===== src/rtl/key_reader.sv =====
// Debounced key reader with sticky press events, W1C event register and irq.
// Define KEY_READER_RELEASE_EVT_EN to also latch release events in EVENT[15:8].
module key_reader #(
   parameter int NKEYS           = 4,
   parameter int DEBOUNCE_CYCLES = 20000
) (
   input  logic             clk,
   input  logic             rst,
   input  logic [NKEYS-1:0] keys_in,
   input  logic [63:0]      daddr,
   input  logic             rw,
   input  logic [1:0]       word,
   input  logic [63:0]      wdata,
   output logic [63:0]      rdata,
   output logic             irq
);

   localparam int CW = $clog2(DEBOUNCE_CYCLES);
   localparam logic [CW-1:0] LAST = CW'(DEBOUNCE_CYCLES - 1);
   localparam logic [63:0] A_STATE = 64'h1028;
   localparam logic [63:0] A_EVENT = 64'h1030;

   typedef enum logic {ST_STABLE, ST_COUNTING} state_t;

   logic [NKEYS-1:0] r_sync1;
   logic [NKEYS-1:0] r_sync2;
   logic [NKEYS-1:0] r_stable;
   state_t           r_state [NKEYS];
   logic [CW-1:0]    r_cnt   [NKEYS];
   logic [NKEYS-1:0] r_press;

   logic [NKEYS-1:0] w_done;
   logic [NKEYS-1:0] w_rise;
   logic [NKEYS-1:0] w_fall;
   logic             w_wr_evt;
   logic [NKEYS-1:0] w_clr_press;
   logic [NKEYS-1:0] w_clr_rel;
   logic [7:0]       w_press8;
   logic [7:0]       w_rel8;
   logic             w_unused;

   // A key completes when its count is exhausted and sync2 still disagrees.
   always_comb begin
      w_done = '0;
      for (int k = 0; k < NKEYS; k++) begin
         w_done[k] = (r_state[k] == ST_COUNTING) &&
                     (r_sync2[k] != r_stable[k]) &&
                     (r_cnt[k] == LAST);
      end
   end

   assign w_rise = w_done & r_sync2;
   assign w_fall = w_done & ~r_sync2;

   always_ff @(posedge clk) begin
      if (rst) begin
         r_sync1  <= '0;
         r_sync2  <= '0;
         r_stable <= '0;
         for (int k = 0; k < NKEYS; k++) begin
            r_state[k] <= ST_STABLE;
            r_cnt[k]   <= '0;
         end
      end else begin
         r_sync1 <= keys_in;
         r_sync2 <= r_sync1;
         for (int k = 0; k < NKEYS; k++) begin
            unique case (r_state[k])
               ST_STABLE: begin
                  if (r_sync2[k] != r_stable[k]) begin
                     r_state[k] <= ST_COUNTING;
                     r_cnt[k]   <= CW'(1);
                  end
               end
               ST_COUNTING: begin
                  if (r_sync2[k] == r_stable[k]) begin
                     r_state[k] <= ST_STABLE;
                     r_cnt[k]   <= '0;
                  end else if (w_done[k]) begin
                     r_stable[k] <= r_sync2[k];
                     r_state[k]  <= ST_STABLE;
                     r_cnt[k]    <= '0;
                  end else begin
                     r_cnt[k] <= r_cnt[k] + CW'(1);
                  end
               end
            endcase
         end
      end
   end

   assign w_wr_evt    = rw && (daddr == A_EVENT);
   assign w_clr_press = w_wr_evt ? wdata[NKEYS-1:0] : '0;
   assign w_clr_rel   = w_wr_evt ? wdata[8 +: NKEYS] : '0;

   // Set beats clear so an edge coinciding with a W1C is never lost.
   always_ff @(posedge clk) begin
      if (rst) r_press <= '0;
      else     r_press <= (r_press & ~w_clr_press) | w_rise;
   end

   assign w_press8 = 8'(r_press);

`ifdef KEY_READER_RELEASE_EVT_EN
   logic [NKEYS-1:0] r_rel;

   always_ff @(posedge clk) begin
      if (rst) r_rel <= '0;
      else     r_rel <= (r_rel & ~w_clr_rel) | w_fall;
   end

   assign w_rel8 = 8'(r_rel);
`else
   assign w_rel8 = 8'h00;
`endif

   assign w_unused = ^{word, wdata, w_fall, w_clr_rel};

   always_comb begin
      rdata = '0;
      if (!rw) begin
         if (daddr == A_STATE)      rdata = 64'(r_stable);
         else if (daddr == A_EVENT) rdata = {48'b0, w_rel8, w_press8};
      end
   end

   assign irq = (|w_press8) | (|w_rel8);

endmodule

===== config.mk =====
export PLATFORM = asap7
export DESIGN_NAME = key_reader
export DESIGN_NICKNAME = d
export VERILOG_FILES = /design/src/rtl/key_reader.sv
export SDC_FILE = /design/constraint.sdc
export NUM_CORES = 1
export LEC_CHECK = 0
export ABC_AREA = 0
export BUFFER_PORTS_ARGS = -buffer_cell BUFx4_ASAP7_75t_R
export CORE_AREA = 3 3 12.4 17.2
export CORNER = TC
export DETAILED_ROUTE_END_ITERATION = 8
export DIE_AREA = 0 0 15.4 20.2
export PLACE_DENSITY = 0.78
export SLEW_MARGIN = 20
export SYNTH_ARGS = -nofsm -noshare
export SYNTH_HDL_FRONTEND = slang
export SYNTH_SLANG_ARGS = --single-unit

===== constraint.sdc =====
# times in ps, capacitances in fF
create_clock -name clk -period 395 [get_ports clk]
set_clock_uncertainty 10 [all_clocks]
set_input_delay 59.25 -clock clk [delete_from_list [all_inputs] [get_ports clk]]
set_output_delay 59.25 -clock clk [all_outputs]
set_load 5 [all_outputs]

==> flow_summary_export.csv <==
group,metric,value,unit
floorplanning,core_rows,51,
power_and_ir_drop,power.clock.fraction,0.405,
min_path,min-delay-start,"keys_in[1]",
critical_path,critPathArrivalTime,286,ps
routing,m4_length,137,um
global_routing,grt_pass1_wl,2140,um
placement,hpwl,1180,um
placement,numPortBuffers,79,
timing,fmax,2820,MHz
floorplanning,placeableCoreArea,129,um2
placement,routabilityCongestion,0.558,
critical_path,cpPeakStageDelay,51,ps
floorplanning,die_width,15.4,um
power_and_ir_drop,power_frac_comb,0.116,
job,max-cap-violations,0,
critical_path,cp_class,"input port to output pin",
cts,tritoncts,"built",
cts,post_cts_resized,0,
cts,cts_made_buffers,9,
power_and_ir_drop,ir_drop,2.21,mV
synth,yosys_warnings,1,
critical_path,cp-start-kind,"input port",
power_and_ir_drop,seq_power_share,0.479,
min_path,worst_hold_path_type,"input port to flip-flop",
critical_path,critical_path.top_delay_family,"simple AND/OR/NAND/NOR gates",
power_and_ir_drop,power.static_leakage,64.2,nW
timing,post_route_clock_period_utilization,0.898,
synth,asyncSetResetFlopFracSynth,0,
routing,wl_m3,686,um
cts,ctsLongestPathBuffers,2,
floorplanning,die_area,311,um2
critical_path,regToRegEndpoint,"r_cnt[3][10]",
timing,fin_tns_setup,0,ps
timing,final_max_slew_viol_count,0,
critical_path,timing.critical_path.to_type,"output pin",
routing,number_of_vias_per_cell,6.36,
power_and_ir_drop,switching_share,0.235,
critical_path,cp_slowest_cell,"OR5x1_ASAP7_75t_R",
cells_and_area,layout-area-overhead-vs-synth,18.4,%
routing,routed_wire_length_per_instance,2.11,um
routing,detail_route.wirelength,1400,um
timing,rsz0062_at_grt,"no",
floorplanning,die_height,20.2,um
cells_and_area,final_layout_size_suffix_gt1_frac,0.329,
synth,synth-seq-cells,80,
synth,seq_area_frac_synth,0.380,
min_path,hold_end,"r_sync1[1]",
critical_path,critical_path_buf_inv_count,2,
cts,clkLatencyLatePin,64,ps
timing,report.final.hold_viol_count,0,
cells_and_area,final_net_count,694,
cts,postCtsHoldBufs,0,
critical_path,cp_cell_sequence,"BUFx4 -> OR4x1 -> OR5x1 -> NOR3x1 -> NAND3x1 -> OAI22x1 -> BUFx4",
timing,clock_period_minus_worst_slack,355,ps
cts,cts.sinks,80,
timing,worstMarginPinSlew,125,ps
cells_and_area,n_antenna_cell,0,
power_and_ir_drop,total_switching_power,121,uW
cts,cts.clk_slew.worst_paths,24,ps
global_routing,overflow,0,
global_routing,track_usage,0.0530,
synth,synth.cell_area,61.4,um2
outcome,outcome,"finished clean",
timing,final_critical_path_setup_slack,40.2,ps
routing,routedLengthm2,375,um
power_and_ir_drop,p_per_area,7090,nW/um2
floorplanning,top_level_ports,202,
critical_path,critical_path.reg2reg.startpoint,"r_cnt[3][3]",
synth,synthCells,475,
routing,detail-route-antenna-nets,0,
timing,setup_viol_count_final,0,
placement,dp_worst_setup_slack,40.1,ps
global_routing,grt_start_max_net_pins,18,
global_routing,first_global_vias,4340,
critical_path,rrSetupSlack,57,ps
floorplanning,start_util,0.477,
timing,slew-limit-headroom,0.609,
synth,synth.lib_cells_used.distinct,31,
critical_path,required,326,ps
critical_path,rr_worst_depth,5,
cells_and_area,fillCellCount,673,
cts,post-cts-setup-buffer-count,0,
power_and_ir_drop,internal-power,394,uW
routing,detailroute.via_count,4224,
min_path,min_path_cells,2,
routing,route.detailed.drc,0,
routing,drt-pass1-iter-count,3,
synth,dominantRegCellSynth,"DFFHQNx1_ASAP7_75t_R",
synth,syn-mean-instance-area,0.129,um2
critical_path,crit_path_frequent_cell,"BUFx4_ASAP7_75t_R",
cts,cts-htree-levels,3,
cts,cts_root_buf,"BUFx4_ASAP7_75t_R",
routing,dr.first_iter.drc_count,95,
critical_path,path_max_fanout,4,
## cells in the mapped netlist, drive strengths merged (9+ instances only)
cell     n  area (um2)
AND3    35        3.08
OR3     31        2.71
DFFHQN  80        23.3
BUF     70        5.12
XOR2    14        2.25
INV     35        1.53
AND4     9       0.919
NOR2    13        1.14
AND2    24        2.16
OA211   15        1.75
OR5     16        1.87
OA21     9       0.919
OR4     28        2.87
OAI21   24        2.80
NAND2   24        2.10
## sequential cells by signal, indices dropped and copies added, names as in the netlist
name	count
r_sync2	4
r_state	4
r_press	4
r_stable	4
r_sync1	4
r_cnt	60
## power by group through the flow
stage | Sequential, mW | Combinational, mW | Clock [mW]
final | 0.247 | 0.0595 | 0.209
after global routing | 0.247 | 0.0622 | 0.217
after global placement | 0.257 | 0.0575 | 0
after floorplan | 0.256 | 0.0479 | 0
after detailed placement | 0.257 | 0.0580 | 0
after CTS | 0.247 | 0.0582 | 0.210
## stage by stage
step | cell area, um2 | total power [mW] | utilization | hold WS [ps] | cells
final | 72.7 | 0.515 | 0.565 | 9.23 | 664
after floorplan | 63.9 | 0.304 | - | 38.9 | 534
after global routing | 72.7 | 0.526 | 0.565 | 5.41 | 664
after CTS | 72.7 | 0.515 | 0.565 | 7.79 | 664
after detailed placement | 70.1 | 0.315 | 0.545 | 40.0 | 648
after global placement | 70.1 | 0.314 | 0.545 | 39.1 | 648
## worst max-delay path by stage
stage	depth (start not counted)	to	slack (ps)	from
final	7	rdata[1]	40	daddr[24]
after global routing	7	rdata[3]	34	daddr[49]
after CTS	7	rdata[1]	40	daddr[24]
after detailed placement	7	rdata[1]	40	daddr[24]
after global placement	7	rdata[2]	42	daddr[24]
after floorplan	5	rdata[0]	65	daddr[24]
## cell type report
type	count	area [um2]	share of cell area
flip-flops and latches	80	23.3	0.321
clock buffers	15	2.48	0.0341
repair buffers	82	8.33	0.115
tie cells	60	2.62	0.0361
well taps	102	2.97	0.0409
multi-input cells	289	31.3	0.431
inverters	35	1.53	0.0211
clock inverters	1	0.0729	0.00100
## layer usage
metal / GRT usage / part of all wire
M7: 0 / 0
M6: 0 / 0
M5: 0.0486 / 0.14
M4: 0.0293 / 0.098
M3: 0.108 / 0.49
M2: 0.0762 / 0.27
## cells by family (layout without fill, tap and decap cells)
family,count (synthesis),count (layout),synth area share
simple gates,196,196,0.307
compound gates,72,72,0.149
other cells,1,60,0.000713
xor+xnor,21,21,0.0549
buf+inv,105,133,0.108
flops,80,80,0.380
## cell usage in the layout (no fill, tap or decap), drive strengths merged, types with 9 or more instances in the layout
cell type / n
TIELO: 60
OR4: 28
AND2: 24
OA211: 15
XOR2: 14
OA21: 9
AND4: 9
OR5: 16
NAND2: 24
INV: 36
DFFHQN: 80
OR3: 31
OAI21: 24
NOR2: 13
AND3: 35
BUF: 97
(Power assumes the default switching activity.)
